[src/rtl/imem_loader.sv]
// Instruction-memory loader: byte stream in, big-endian 32-bit words out
// to instruction memory, holding the core in reset while a load runs.
//
// Ports:
//   clk_i         rising-edge clock
//   rst_ni        asynchronous active-low reset
//   start_i       begin a load session (honoured in IDLE/DONE/ERR)
//   len_i         number of words to load, latched with start_i
//   byte_valid_i  byte_data_i carries a byte
//   byte_data_i   stream byte
//   byte_ready_o  loader accepts a byte this cycle
//   mem_we_o      one-cycle write pulse per assembled word
//   mem_addr_o    word-aligned byte address of the write
//   mem_wdata_o   assembled word
//   cpu_rst_n_o   active-low reset to the PC / core
//   busy_o        session in progress
//   done_o        last session completed successfully
//   err_o         last session failed its checksum
//
// Build option IMEM_LOADER_CHECKSUM_EN: a trailing XOR checksum byte
// follows the data, adding the CHECK and ERR states.
module imem_loader #(
  parameter int          ADDR_W    = 8,
  parameter logic [31:0] BASE_ADDR = 32'h0
) (
  input  logic              clk_i,
  input  logic              rst_ni,
  input  logic              start_i,
  input  logic [ADDR_W:0]   len_i,
  input  logic              byte_valid_i,
  input  logic [7:0]        byte_data_i,
  output logic              byte_ready_o,
  output logic              mem_we_o,
  output logic [31:0]       mem_addr_o,
  output logic [31:0]       mem_wdata_o,
  output logic              cpu_rst_n_o,
  output logic              busy_o,
  output logic              done_o,
  output logic              err_o
);

`ifdef IMEM_LOADER_CHECKSUM_EN
  typedef enum logic [2:0] {
    S_IDLE  = 3'd0,
    S_RECV  = 3'd1,
    S_WRITE = 3'd2,
    S_CHECK = 3'd3,
    S_DONE  = 3'd4,
    S_ERR   = 3'd5
  } state_e;
`else
  typedef enum logic [2:0] {
    S_IDLE  = 3'd0,
    S_RECV  = 3'd1,
    S_WRITE = 3'd2,
    S_DONE  = 3'd4
  } state_e;
`endif

  localparam logic [ADDR_W:0] ONE = 1;

  state_e          state_q;
  logic [ADDR_W:0] len_q;
  logic [ADDR_W:0] idx_q;
  logic [ADDR_W:0] idx_d;
  logic [1:0]      bcnt_q;
  logic [23:0]     word_q;
  logic [31:0]     word_d;
  logic [31:0]     addr_d;
  logic            ready_q;
  logic            we_q;
  logic [31:0]     addr_q;
  logic [31:0]     wdata_q;
  logic            cpu_q;
  logic            busy_q;
  logic            done_q;
  logic            take;
  logic            go;
  logic            last;
`ifdef IMEM_LOADER_CHECKSUM_EN
  logic [7:0]      chk_q;
  logic            err_q;
`endif

  assign take   = byte_valid_i & ready_q;
  // busy_q tracks RECV/WRITE/CHECK exactly, so start is honoured
  // only from the three idle-like states.
  assign go     = start_i & ~busy_q;
  assign idx_d  = idx_q + ONE;
  assign word_d = {word_q, byte_data_i};
  assign addr_d = BASE_ADDR + {32'(idx_q) << 2};
  // len==0 reaches WRITE as a transit cycle with no write pulse.
  assign last   = (len_q == '0) || (idx_d == len_q);

  always_ff @(posedge clk_i or negedge rst_ni) begin
    if (!rst_ni) begin
      state_q <= S_IDLE;
      len_q   <= '0;
      idx_q   <= '0;
      bcnt_q  <= '0;
      word_q  <= '0;
      ready_q <= 1'b0;
      we_q    <= 1'b0;
      addr_q  <= BASE_ADDR;
      wdata_q <= '0;
      cpu_q   <= 1'b0;
      busy_q  <= 1'b0;
      done_q  <= 1'b0;
`ifdef IMEM_LOADER_CHECKSUM_EN
      chk_q   <= '0;
      err_q   <= 1'b0;
`endif
    end else begin
      we_q <= 1'b0;
      if (go) begin
        len_q  <= len_i;
        idx_q  <= '0;
        bcnt_q <= '0;
        done_q <= 1'b0;
        busy_q <= 1'b1;
        cpu_q  <= 1'b0;
`ifdef IMEM_LOADER_CHECKSUM_EN
        chk_q  <= '0;
        err_q  <= 1'b0;
`endif
        if (len_i == '0) begin
          state_q <= S_WRITE;
          ready_q <= 1'b0;
        end else begin
          state_q <= S_RECV;
          ready_q <= 1'b1;
        end
      end else begin
        unique case (state_q)
          S_IDLE: cpu_q <= 1'b1;
          S_RECV: begin
            if (take) begin
              bcnt_q <= bcnt_q + 2'd1;
              word_q <= word_d[23:0];
`ifdef IMEM_LOADER_CHECKSUM_EN
              chk_q  <= chk_q ^ byte_data_i;
`endif
              if (bcnt_q == 2'd3) begin
                state_q <= S_WRITE;
                ready_q <= 1'b0;
                we_q    <= 1'b1;
                addr_q  <= addr_d;
                wdata_q <= word_d;
              end
            end
          end
          S_WRITE: begin
            idx_q <= idx_d;
            if (last) begin
`ifdef IMEM_LOADER_CHECKSUM_EN
              state_q <= S_CHECK;
              ready_q <= 1'b1;
`else
              state_q <= S_DONE;
              done_q  <= 1'b1;
              busy_q  <= 1'b0;
              cpu_q   <= 1'b1;
`endif
            end else begin
              state_q <= S_RECV;
              ready_q <= 1'b1;
            end
          end
`ifdef IMEM_LOADER_CHECKSUM_EN
          S_CHECK: begin
            if (take) begin
              ready_q <= 1'b0;
              busy_q  <= 1'b0;
              if (byte_data_i == chk_q) begin
                state_q <= S_DONE;
                done_q  <= 1'b1;
                cpu_q   <= 1'b1;
              end else begin
                state_q <= S_ERR;
                err_q   <= 1'b1;
              end
            end
          end
`endif
          default: ;
        endcase
      end
    end
  end

  assign byte_ready_o = ready_q;
  assign mem_we_o     = we_q;
  assign mem_addr_o   = addr_q;
  assign mem_wdata_o  = wdata_q;
  assign cpu_rst_n_o  = cpu_q;
  assign busy_o       = busy_q;
  assign done_o       = done_q;
`ifdef IMEM_LOADER_CHECKSUM_EN
  assign err_o        = err_q;
`else
  assign err_o        = 1'b0;
`endif

endmodule

[config.mk]
export PLATFORM = asap7
export DESIGN_NAME = imem_loader
export DESIGN_NICKNAME = d
export VERILOG_FILES = /design/src/rtl/imem_loader.sv
export SDC_FILE = /design/constraint.sdc
export NUM_CORES = 1
export LEC_CHECK = 0
export BUFFER_PORTS_ARGS = -buffer_cell BUFx3_ASAP7_75t_R
export CORE_UTILIZATION = 61
export CORNER = WC
export CTS_CLUSTER_SIZE = 25
export DETAILED_ROUTE_END_ITERATION = 12
export PLACE_DENSITY = 0.83
export SETUP_SLACK_MARGIN = 20.0
export SYNTH_ARGS = -nofsm -noshare
export SYNTH_HDL_FRONTEND = slang
export SYNTH_SLANG_ARGS = --single-unit
[constraint.sdc]
# times in ps, capacitances in fF
create_clock -name clk_i -period 1050 [get_ports clk_i]
set_input_delay 210 -clock clk_i [delete_from_list [all_inputs] [get_ports clk_i]]
set_output_delay 210 -clock clk_i [all_outputs]
set_load 0.5 [all_outputs]
### Word-level counts from Yosys, hierarchy flattened

Cells that the tools add are included.
W data, S select, Z words.

| operators by class | value |
|---|---|
| add/subtract/negate cells | 2 |
| equality and inequality tests | 8 |
| multiplexer cells | 29 |
| bitwise gates (word level) | 4 |
| reductions and logical operators | 17 |

Operator list:

| cell | number |
|---|---|
| $logic_not A9 Y1 | 2 |
| $mux W9 | 2 |
| $mux W1 | 16 |
| $mux W3 | 4 |
| $ne A3 B3 Y1 const B | 4 |
| $add A9 B1 Y9 const B | 1 |
| $eq A9 B9 Y1 | 1 |
| $mux W2 | 4 |
| $reduce_and A4 Y1 | 2 |
| $reduce_bool A2 Y1 | 4 |
| $pmux W3 S2 | 1 |
| $reduce_and A2 Y1 | 3 |
| $reduce_and A3 Y1 | 2 |
| $reduce_bool A3 Y1 | 2 |
| $pmux W1 S2 | 2 |
| $eq A3 B1 Y1 const B | 1 |
| $eq A3 B2 Y1 const B | 1 |
| $logic_not A3 Y1 | 1 |
| $add A2 B1 Y2 const B | 1 |
| $and A1 B1 Y1 | 2 |
| $eq A2 B2 Y1 const B | 1 |
| $not A1 Y1 | 2 |
| $logic_or A1 B1 Y1 | 1 |

| storage, ports and cells | value |
|---|---|
| flip-flop bits (word level) | 93 |
| input port bits | 21 |
| output and inout port bits | 70 |
| logic and storage cells | 72 |

### Depth between registers and ports, before layout

Gate-level depths: netlist of the first run.

| depth | value |
|---|---|
| depth after elaboration | 6 |
| mapped depth | 9 |
| mapped depth without buffers | 6 |

### Worst setup path before layout of the first run

Ideal clock, no wire load.

| path | value |
|---|---|
| path type | input to register |
| start | input byte_valid_i |
| end | register addr_q[10], in the netlist mem_addr_o[10] |
| setup time | 34.1 ps |
| arrival | 527.4 ps |
| required time | 1015.9 ps |
| path slack | 488.5 ps |
| stages on the path | 8 |
| buffers on the path | 3 |
| path through | INVx1 OR5x1 OR3x1 BUFx3 INVx2 BUFx3 BUFx2 OA21x2 |

| between the ends | value |
|---|---|
| cells in the longest elaborated chain, start to end | 2 |

RTL lines:

| item | line | text |
|---|---|---|
| start: declaration | 30 | `input logic byte_valid_i,` |
| $and A1 B1 Y1 | 85 | `assign take = byte_valid_i & ready_q;` |
| $reduce_and A4 Y1 (no line) | -- |  |
| end signal: assignment | 147 | `addr_q <= addr_d;` |
| end: declaration | 72 | `logic [31:0] addr_q;` |

No other way between the ends.
A chain may end at the register's enable or synchronous reset.

### Worst setup path in the final report of the first run

| path | value |
|---|---|
| start | register state_q[1] |
| end | register wdata_q[22], in the netlist mem_wdata_o[22] |

| between the ends | value |
|---|---|
| cells in the longest elaborated chain, start to end | 2 |

RTL lines:

| item | line | text |
|---|---|---|
| start: declaration | 62 | `state_e state_q;` |
| start signal: assignment | 97 | `state_q <= S_IDLE;` |
| start signal: assignment | 127 | `state_q <= S_WRITE;` |
| start signal: assignment | 130 | `state_q <= S_RECV;` |
| $eq A3 B1 Y1 | 134 | `unique case (state_q)` |
| $reduce_and A4 Y1 (no line) | -- |  |
| end signal: assignment | 148 | `wdata_q <= word_d;` |
| end: declaration | 73 | `logic [31:0] wdata_q;` |

No other way between the ends.

==> results of run 1 <==
[power breakdown]
group	internal (uW)	switching, uW	total (uW)
combinational	70.3	50.8	122
clock	12.2	28.3	40.6
sequential	128	25.4	153
total	210	104	315
[cell type report]
class	count	area, sq um
fill	556	29.44
clock buffer	10	0.8311
tie	117	5.118
inverter	62	2.741
multi-input combinational	253	25.30
clock inverter	6	0.5686
timing repair buffer	69	6.022
sequential	93	35.25
tap	76	2.216
[kinds of logic after synthesis]
kind of cell    count (synthesis)
compound gates                102
xor+xnor                       10
buf+inv                       113
flops                          93
other cells                     2
simple gates                  141
[worst max-delay path by stage]
stage	startpoint	end	slack (ps)
6_report	state_q[1]	mem_wdata_o[22]	411
5_1_grt	state_q[1]	mem_wdata_o[22]	390
4_1_cts	state_q[1]	mem_wdata_o[22]	412
3_5_place_dp	byte_valid_i	mem_wdata_o[23]	322
3_3_place_gp	byte_valid_i	mem_wdata_o[24]	333
2_1_floorplan	byte_valid_i	mem_addr_o[10]	489
[stage by stage]
stage	area, sq um	power [uW]	cells
after global placement	76.65	275.7	670
after global routing	78.05	328.3	686
after CTS	78.05	317.1	686
final	78.05	315.4	686
after detailed placement	76.65	278.2	670
after floorplan	72.51	243.6	576
[flip-flops by register name, indices dropped and copies added (netlist names)]
signal,count
word_q,24
bcnt_q,2
cpu_rst_n_o,1
idx_q,9
mem_we_o,1
byte_ready_o,1
mem_addr_o,9
done_o,1
len_q,9
state_q,3
busy_o,1
mem_wdata_o,32
[Yosys cell counts, types with 2 or more instances]
library cell  number  area [sq um]
OR3x1             15         1.312
XNOR2x2            7         1.123
AND4x1             2        0.2041
BUFx6f             4        0.5832
AOI211x1           2        0.3499
BUFx3              7        0.6124
NAND2x1           48         4.199
DFFASRHQNx1       93         35.25
AO21x1            27         2.362
XOR2x2             3        0.4811
AOI221x1           2        0.4082
AOI21x1           18         2.100
OA211x2            8        0.9331
OR5x1              2        0.2333
INVx1             61         2.668
OR2x2              7        0.6124
OAI21x1            5        0.5832
AND2x2            30         2.624
OR4x1              7        0.7144
BUFx2             40         2.916
NOR2x1            14         1.225
OA21x2            36         3.674
AO22x1             2        0.2624
AND3x1            13         1.137
[worst reg2reg max path, stage by stage (launching register included)]
cell         delay [ps]
DFFASRHQNx1         128
NAND2x1              28
OR5x1                92
OR3x1                87
INVx3               113
BUFx3               107
OA21x2               58
[routing by layer]
metal | wire (um) | part of all wire [%] | track usage (%) | up-vias
M2 | 386 | 36 | 20.40 | 2243
M6 | 0 | 0 | 0 | 0
M7 | 0 | 0 | 0 | -
M5 | 49 | 4.6 | 3.312 | 0
M3 | 502 | 47 | 16.81 | 280
M4 | 135 | 13 | 3.229 | 61
M1 | - | - | - | 1617
==> results_dict.tcl, run 1 <==
set metrics [dict create \
    synth_area_per_cell_sq_um 0.1464 \
    drt_first_pass_iters 4 \
    finalMaxSlewViolations 0 \
    synthAdderAreaFrac_pct 0 \
    yosysSeqAreaShare_pct 52.25 \
    cp_slowest_cell "DFFASRHQNx1" \
    syn_area_sq_um 67.48 \
    grt_overflow_total 0 \
    holdPathEnd "word_q[23]" \
    cts_buffers 9 \
    nets 626 \
    grt_pass1_vias 3980 \
    powerDensity_nw_per_um2 4041 \
    crit_path_max_fanout 52 \
    final_util_pct 72.61 \
    rows 38 \
    initial_core_util_pct 62.78 \
    antenna_left 0 \
    fmax_mhz 1566 \
    hold_depth 1 \
    detail_route.wl_per_cell_um 1.564 \
    setup-violations-final 0 \
    post-cts-setup-buffers 0 \
    layout_common_cells "DFFASRHQNx1, TIEHIx1, BUFx3" \
    status "complete, no violations" \
    synth_xor_area_share_pct 2.377 \
    die_y_um 12.52 \
    r2r-end "mem_wdata_o[22]" \
    r2r_slack_ps 411 \
    tns_ps 0 \
    fin_ws_ps 411.4 \
    start_kind "register" \
    max-cap-violations 0 \
    drtIter0Drc 154 \
    viasPerCell 6.124 \
    whs_ps 83.74 \
    path_depth 6 \
    synth_seq_cells 93 \
    r2r-start "state_q[1]" \
    synth_cells 461 \
    clkSinkCount 93 \
    gp_congestion 0.5251 \
    critPathTopFamily "buffers and inverters" \
    p_leak_uw 0.7281 \
    drcViolationCount 0 \
    finalHoldViolCount 0 \
    crit_path_end_kind "register" \
    slowest_delay_ps 128 \
    hold_buffers 0 \
    skew_ps 13.05 \
    clockBufferDepth 2 \
    synthArstFlopShare_pct 100.0 \
    synth-main-ff-cell "DFFASRHQNx1" \
    grt_start_max_net_pins 57 \
    maxSlewHeadroom_pct 22.27 \
    ff2ff_path_depth 6 \
    synth_compound_area_share_pct 16.34 \
    core_area_sq_um 107.5 \
    syn_to_final_growth_pct 15.67 \
    path_class "register to register" \
    yosys.area_share.simple_pct 18.78 \
    clk_latency_ps 105 \
    grt_usage_pct 8.797 \
    cts_resized 0 \
    clock-root-buffer "BUFx2" \
    wl_mm 1.073 \
    path_buf_inv 2 \
    crit_path_cell_trace "NAND2x1 -> OR5x1 -> OR3x1 -> INVx3 -> BUFx3 -> OA21x2" \
    htreeDepth 3 \
    drive_gt1_share_pct 29.51 \
    dieArea_sq_um 156.7 \
    hold_start "word_q[23]" \
    synth_cell_type_count 32 \
    antenna_cells 0 \
    fin_crit_ps 638.6 \
    irDropWorstVdd_uv 2172 \
    worstPathArrival_ps 716 \
    cp.required_ps 1127 \
    yosysWarnings 1 \
    clk_pin_slew_worst_paths_ps 71 \
    dp_slack_ps 321.8 \
    grt_setup_unrepaired "false" \
    route.vias.total 4201 \
    dp_hpwl_um 820.6 \
    io_pins 91 \
    synth_comb_area_leader "simple AND/OR/NAND/NOR gates" \
    dieWidth_um 12.52 \
    worstMarginPinSlew_ps 248.7 \
    fin_crit_sh_pct 60.82 \
    grt_pass1_wl_mm 1.796 \
    io_buffers 66 \
    worstHoldPathType "register to register" \
    cts_tree "done" \
]
(Power assumes the default switching activity.)
==> inputs of run 2 (changes only) <==
CORE_UTILIZATION = 57   (was 61)
PLACE_DENSITY = 0.78   (was 0.83)
clock period = 600 ps   (was 1050 ps; I/O delays follow)
==> run 2 against run 1 <==
Compared with the run above:
- combinational power is 76% higher
- total power increased by 80%
- critical path depth did not move
- maximum frequency is 25% higher
- global-route usage fell by 0.26 points
- sequential power is 75% higher
- sequential share of layout area shrank 0.65 points
- clock-buffer cell count grew 3
- die area grew 5.9%
- via count is 2.4% higher
- final cell count increased by 1.2%
- flip-flop and latch count unchanged
==> results_dict.tcl, run 2 (synthesis results as in run 1) <==
set metrics [dict create \
    cts_tree "done" \
    fin_crit_sh_pct 85.24 \
    initial_core_util_pct 57.56 \
    worstPathArrival_ps 576 \
    place_area_sq_um 77.42 \
    crit_path_cell_trace "OR5x1 -> OR3x1 -> AO32x1 -> AOI221x1 -> AND3x2 -> OA211x2" \
    clk_pin_slew_worst_paths_ps 40 \
    drt_first_pass_iters 4 \
    cts_buffers 9 \
    critPathTopFamily "simple AND/OR/NAND/NOR gates" \
    clkSinkCount 93 \
    grt_usage_pct 8.532 \
    syn_to_final_growth_pct 17.35 \
    start_kind "register" \
    worstHoldPathType "primary input to register" \
    path_class "register to register" \
    finalMaxSlewViolations 0 \
    gp_congestion 0.5400 \
    hold_start "byte_data_i[0]" \
    cts_resized 0 \
    grt_overflow_total 0 \
    max-cap-violations 0 \
    p_leak_uw 0.7613 \
    clock-root-buffer "BUFx4" \
    maxSlewHeadroom_pct 20.71 \
    post-cts-setup-buffers 0 \
    htreeDepth 3 \
    grt_setup_unrepaired "false" \
    hold_buffers 0 \
    stdcell_area_sq_um 79.18 \
    drive_gt1_share_pct 29.97 \
    dieWidth_um 12.88 \
    holdPathEnd "word_q[0]" \
    clockBufferDepth 2 \
    setup-violations-final 0 \
    irDropWorstVdd_uv 4231 \
    grt_pass1_vias 4012 \
    ff2ff_path_depth 6 \
    crit_path_end_kind "register" \
    dr_wl_m4_um 124 \
    antenna_cells 0 \
    fin_crit_ps 511.4 \
    route.vias.total 4301 \
    cp_slowest_cell "DFFASRHQNx1" \
    skew_ps 6.693 \
    m3_length_um 531 \
    finalHoldViolCount 0 \
    status "complete, no violations" \
    path_buf_inv 0 \
    slowest_delay_ps 147 \
    clk_latency_ps 93 \
    viasPerCell 6.197 \
    wl_mm 1.121 \
    worstMarginPinSlew_ps 253.7 \
    grt_start_max_net_pins 68 \
    io_pins 91 \
    cp.required_ps 665 \
    antenna_left 0 \
    largest_reg_flops 32 \
    drcViolationCount 0 \
    core_area_sq_um 117.2 \
    io_buffers 66 \
    die_y_um 12.88 \
    rows 40 \
    detail_route.wl_per_cell_um 1.615 \
    r2r_slack_ps 89 \
    tns_ps 0 \
    wl_m2_um 422 \
    drtIter0Drc 123 \
    dieArea_sq_um 165.9 \
    nets 631 \
    powerDensity_nw_per_um2 7161 \
    crit_path_max_fanout 9 \
    grt_pass1_wl_mm 1.838 \
    layout_common_cells "DFFASRHQNx1, TIEHIx1, BUFx3" \
    fmax_mhz 1955 \
    hold_depth 2 \
    fillerInstances 635 \
    dp_hpwl_um 835.4 \
    r2r-end "cpu_rst_n_o" \
    r2r-start "idx_q[4]" \
]
==> run 2: changes by cell type in the layout (fill, tap and decap cells not counted), sizes merged <==
cell,before,now
BUF,79,87
INV,68,64
==> run 2: routing by layer <==
| metal | global-route usage (%) | share of wire [%] |
|---|---|---|
| M6 | 0 | 0 |
| M4 | 3.263 | 11 |
| M5 | 3.047 | 3.7 |
| M3 | 16.19 | 47 |
| M7 | 0 | 0 |
| M2 | 19.80 | 38 |
==> run 2: cell type report <==
type	instances	area (sq um)	share of cell area (%)
tie	117	5.118	6.463
timing repair buffer	74	6.678	8.433
clock buffer	13	1.604	2.025
sequential	93	35.25	44.52
clock inverter	2	0.1604	0.2025
inverter	62	2.741	3.462
tap	80	2.333	2.946
multi-input combinational	253	25.30	31.95
==> run 2: how the worst max path moves through the flow <==
stage	end	from	depth (start not counted)
after floorplan	cpu_rst_n_o	idx_q[1]	8
after global placement	cpu_rst_n_o	idx_q[4]	6
after detailed placement	done_o	idx_q[4]	6
after CTS	cpu_rst_n_o	idx_q[4]	6
after global routing	cpu_rst_n_o	idx_q[4]	6
final	cpu_rst_n_o	idx_q[4]	6
==> run 2: worst register-to-register path: cells and delay by family, from the launching register on <==
kind / cells / stage delay, ps
compound gates: 3 / 124
flops: 1 / 147
simple gates: 3 / 212
==> run 2: stage by stage <==
step	power (uW)	setup WS (ps)	utilization, %	hold slack, ps	instances
2_1_floorplan	425.8	112.2	-	84.15	576
3_3_place_gp	483.6	101.4	66.04	86.74	679
3_5_place_dp	487.7	96.29	66.04	87.56	679
4_1_cts	570.1	91.31	67.55	47.60	694
5_1_grt	588.9	82.08	67.55	44.05	694
6_report	567.1	88.57	67.55	49.98	694
==> run 2: power breakdown <==
part           internal [uW]  total, uW  switching [uW]
clock                   40.0       84.7            44.7
sequential               224        268            43.6
combinational            124        215            90.3
==> inputs of run 3 (changes only) <==
ABC_AREA = 1   (was unset)
==> run 3 against run 2 <==
Compared with the run above:
- setup slack worse by 20 ps
- register-to-register slack worse by 20 ps
- via count increased by 4.5%
- utilization increased by 0.32 points
- highest routed layer unchanged
==> results_dict.tcl, run 3 <==
set metrics [dict create \
    status "complete, no violations" \
    fin_crit_ps 531.4 \
    layout_common_cells "INVx1, DFFASRHQNx1, TIEHIx1" \
    cts_resized 0 \
    viasPerCell 6.092 \
    yosys.area_share.simple_pct 18.28 \
    powerDensity_nw_per_um2 5327 \
    io_buffers 66 \
    critPathTopFamily "simple AND/OR/NAND/NOR gates" \
    rows 40 \
    initial_core_util_pct 59.11 \
    r2r-end "state_q[2]" \
    synth_xor_area_share_pct 1.362 \
    tns_ps 0 \
    fillerInstances 671 \
    synth_seq_cells 93 \
    worstPathArrival_ps 598 \
    synth_cells 521 \
    synth_top_cell_by_area "DFFASRHQNx1" \
    irDropWorstVdd_uv 2620 \
    post-cts-setup-buffers 0 \
    r2r-start "idx_q[1]" \
    nets 675 \
    die_y_um 13.13 \
    grt_overflow_total 0 \
    wl_mm 1.188 \
    finalMaxSlewViolations 0 \
    seq_power_share_pct 44.6 \
    drcViolationCount 0 \
    p_leak_uw 0.7973 \
    route.vias.total 4496 \
    hold_depth 2 \
    synth_compound_area_share_pct 16.61 \
    swShare_pct 37.57 \
    synthTopCellsByCount "INVx1, DFFASRHQNx1, AO21x1, NOR2x1, BUFx2" \
    core_area_sq_um 119.6 \
    cp_slowest_cell "DFFASRHQNx1" \
    dp_hpwl_um 914 \
    gp_congestion 0.5591 \
    p_switching_uw 162.4 \
    dieArea_sq_um 172.5 \
    cp.required_ps 667 \
    dieWidth_um 13.13 \
    fin_crit_sh_pct 88.57 \
    antenna_left 0 \
    synthTopCellsByArea "DFFASRHQNx1, AO21x1, NOR2x1, INVx1, BUFx2" \
    synth_area_per_cell_sq_um 0.1356 \
    synthAdderAreaFrac_pct 0 \
    area.sequential_sq_um 35.25 \
    crit_top_cell "NOR2x1" \
    hold_buffers 0 \
    grt_pass1_vias 4197 \
    clk_latency_ps 94 \
    setup-violations-final 0 \
    drt_first_pass_iters 4 \
    io_pins 91 \
    slowest_delay_ps 137 \
    synth_cell_type_count 30 \
    maxSlewHeadroom_pct 26.54 \
    hold_start "len_i[0]" \
    cts_buffers 9 \
    fmax_mhz 1882 \
    path_class "register to register" \
    max-cap-violations 0 \
    grt_usage_pct 8.655 \
    finalHoldViolCount 0 \
    synthArstFlopShare_pct 100.0 \
    worstMarginPinSlew_ps 235.1 \
    syn_to_final_growth_pct 14.81 \
    place_area_sq_um 79.45 \
    crit_path_cell_trace "NOR2x2 -> NAND2x2 -> NOR2x2 -> XOR2x2 -> NOR2x1 -> NOR2x1 -> NOR2x1 -> AOI21x1 -> OAI21x1 -> AND2x4" \
    yosysWarnings 1 \
    clockPowerShare_pct 19.2 \
    holdPathEnd "len_q[0]" \
    syn_area_sq_um 70.67 \
    grt_start_max_net_pins 65 \
    synth_top_area_share_pct 49.89 \
    clock-root-buffer "BUFx4" \
    skew_ps 6.287 \
    start_kind "register" \
    p_comb_share_pct 36.2 \
    drive_gt1_share_pct 17.33 \
    drtIter0Drc 157 \
    cts_tree "done" \
    detail_route.wl_per_cell_um 1.610 \
    clkSinkCount 93 \
    synth-main-ff-cell "DFFASRHQNx1" \
    worstHoldPathType "primary input to register" \
    grt_setup_unrepaired "false" \
    crit_path_end_kind "register" \
    yosysSeqAreaShare_pct 49.89 \
    multi_input_area_sq_um 25.62 \
    largest_reg_flops 32 \
    ff2ff_path_depth 10 \
    clk_pin_slew_worst_paths_ps 40 \
    final_common_cell "INVx1" \
    htreeDepth 3 \
    r2r_slack_ps 69 \
    crit_path_max_fanout 7 \
    path_buf_inv 0 \
    p_int_uw 269.1 \
    clockBufferDepth 2 \
    antenna_cells 0 \
    final_util_pct 67.87 \
    yosysMostFrequentCell "INVx1" \
    stdcell_area_sq_um 81.14 \
    grt_pass1_wl_mm 1.993 \
    synth_comb_area_leader "simple AND/OR/NAND/NOR gates" \
]
==> run 3: cell types whose count changed after synthesis, moves of 18 or more <==
cell	before	now
AO32x1	1	20
AO21x1	27	64
BUFx2	40	58
NOR2x1	14	63
NAND2x1	48	20
INVx1	61	105
OA21x2	36	5
AND2x2	30	6
==> run 3: power groups by stage <==
stage	clock network (uW)	registers, uW	logic, uW
3_3_place_gp	0	196	154
6_report	82.9	193	156
4_1_cts	83.6	193	157
3_5_place_dp	0	197	156
5_1_grt	87.6	195	166
2_1_floorplan	0	190	142
==> run 3: kinds of logic (layout without fill, tap and decap cells) <==
| logic type | Yosys count | after routing |
|---|---|---|
| AND/OR/NAND/NOR | 132 | 132 |
| AO/OA/AOI/OAI | 117 | 117 |
| buffers and inverters | 171 | 193 |
| XOR/XNOR | 6 | 6 |
| other | 2 | 117 |
| flip-flops | 93 | 93 |
==> run 3: how the worst max path moves through the flow <==
stage | startpoint | end | slack [ps] | cells after the start
2_1_floorplan | start_i | word_q[15] | 136 | 7
5_1_grt | idx_q[1] | state_q[2] | 42 | 11
6_report | idx_q[1] | state_q[2] | 69 | 10
3_3_place_gp | start_i | mem_wdata_o[11] | 87 | 7
3_5_place_dp | start_i | mem_wdata_o[7] | 75 | 7
4_1_cts | idx_q[1] | state_q[2] | 70 | 10
==> run 3: stage by stage <==
stage	setup WS, ps	power [uW]	hold WS, ps	std cells
after floorplan	135.8	332.1	79.54	636
after global placement	87.25	349.7	83.88	723
after detailed placement	75.03	352.8	85.11	723
after CTS	69.65	433.0	48.10	738
after global routing	41.83	449.1	44.84	738
final	68.61	432.2	51.03	738
==> run 3: final cells by class <==
cell class,instances,area share [%]
Clock buffer,11,1.635
Clock inverter,4,0.4492
Inverter,106,5.750
Multi-Input combinational cell,255,31.57
Sequential cell,93,43.45
Tap cell,80,2.875
Tie cell,117,6.307
Timing Repair Buffer,72,7.960
==> run 3: layer usage <==
metal | vias to the layer above | routed length (um) | track usage, %
M7 | - | 0 | 0
M6 | 0 | 0 | 0
M5 | 0 | 47 | 3.332
M4 | 49 | 124 | 2.599
M3 | 294 | 553 | 15.99
M2 | 2411 | 463 | 21.01
M1 | 1742 | - | -
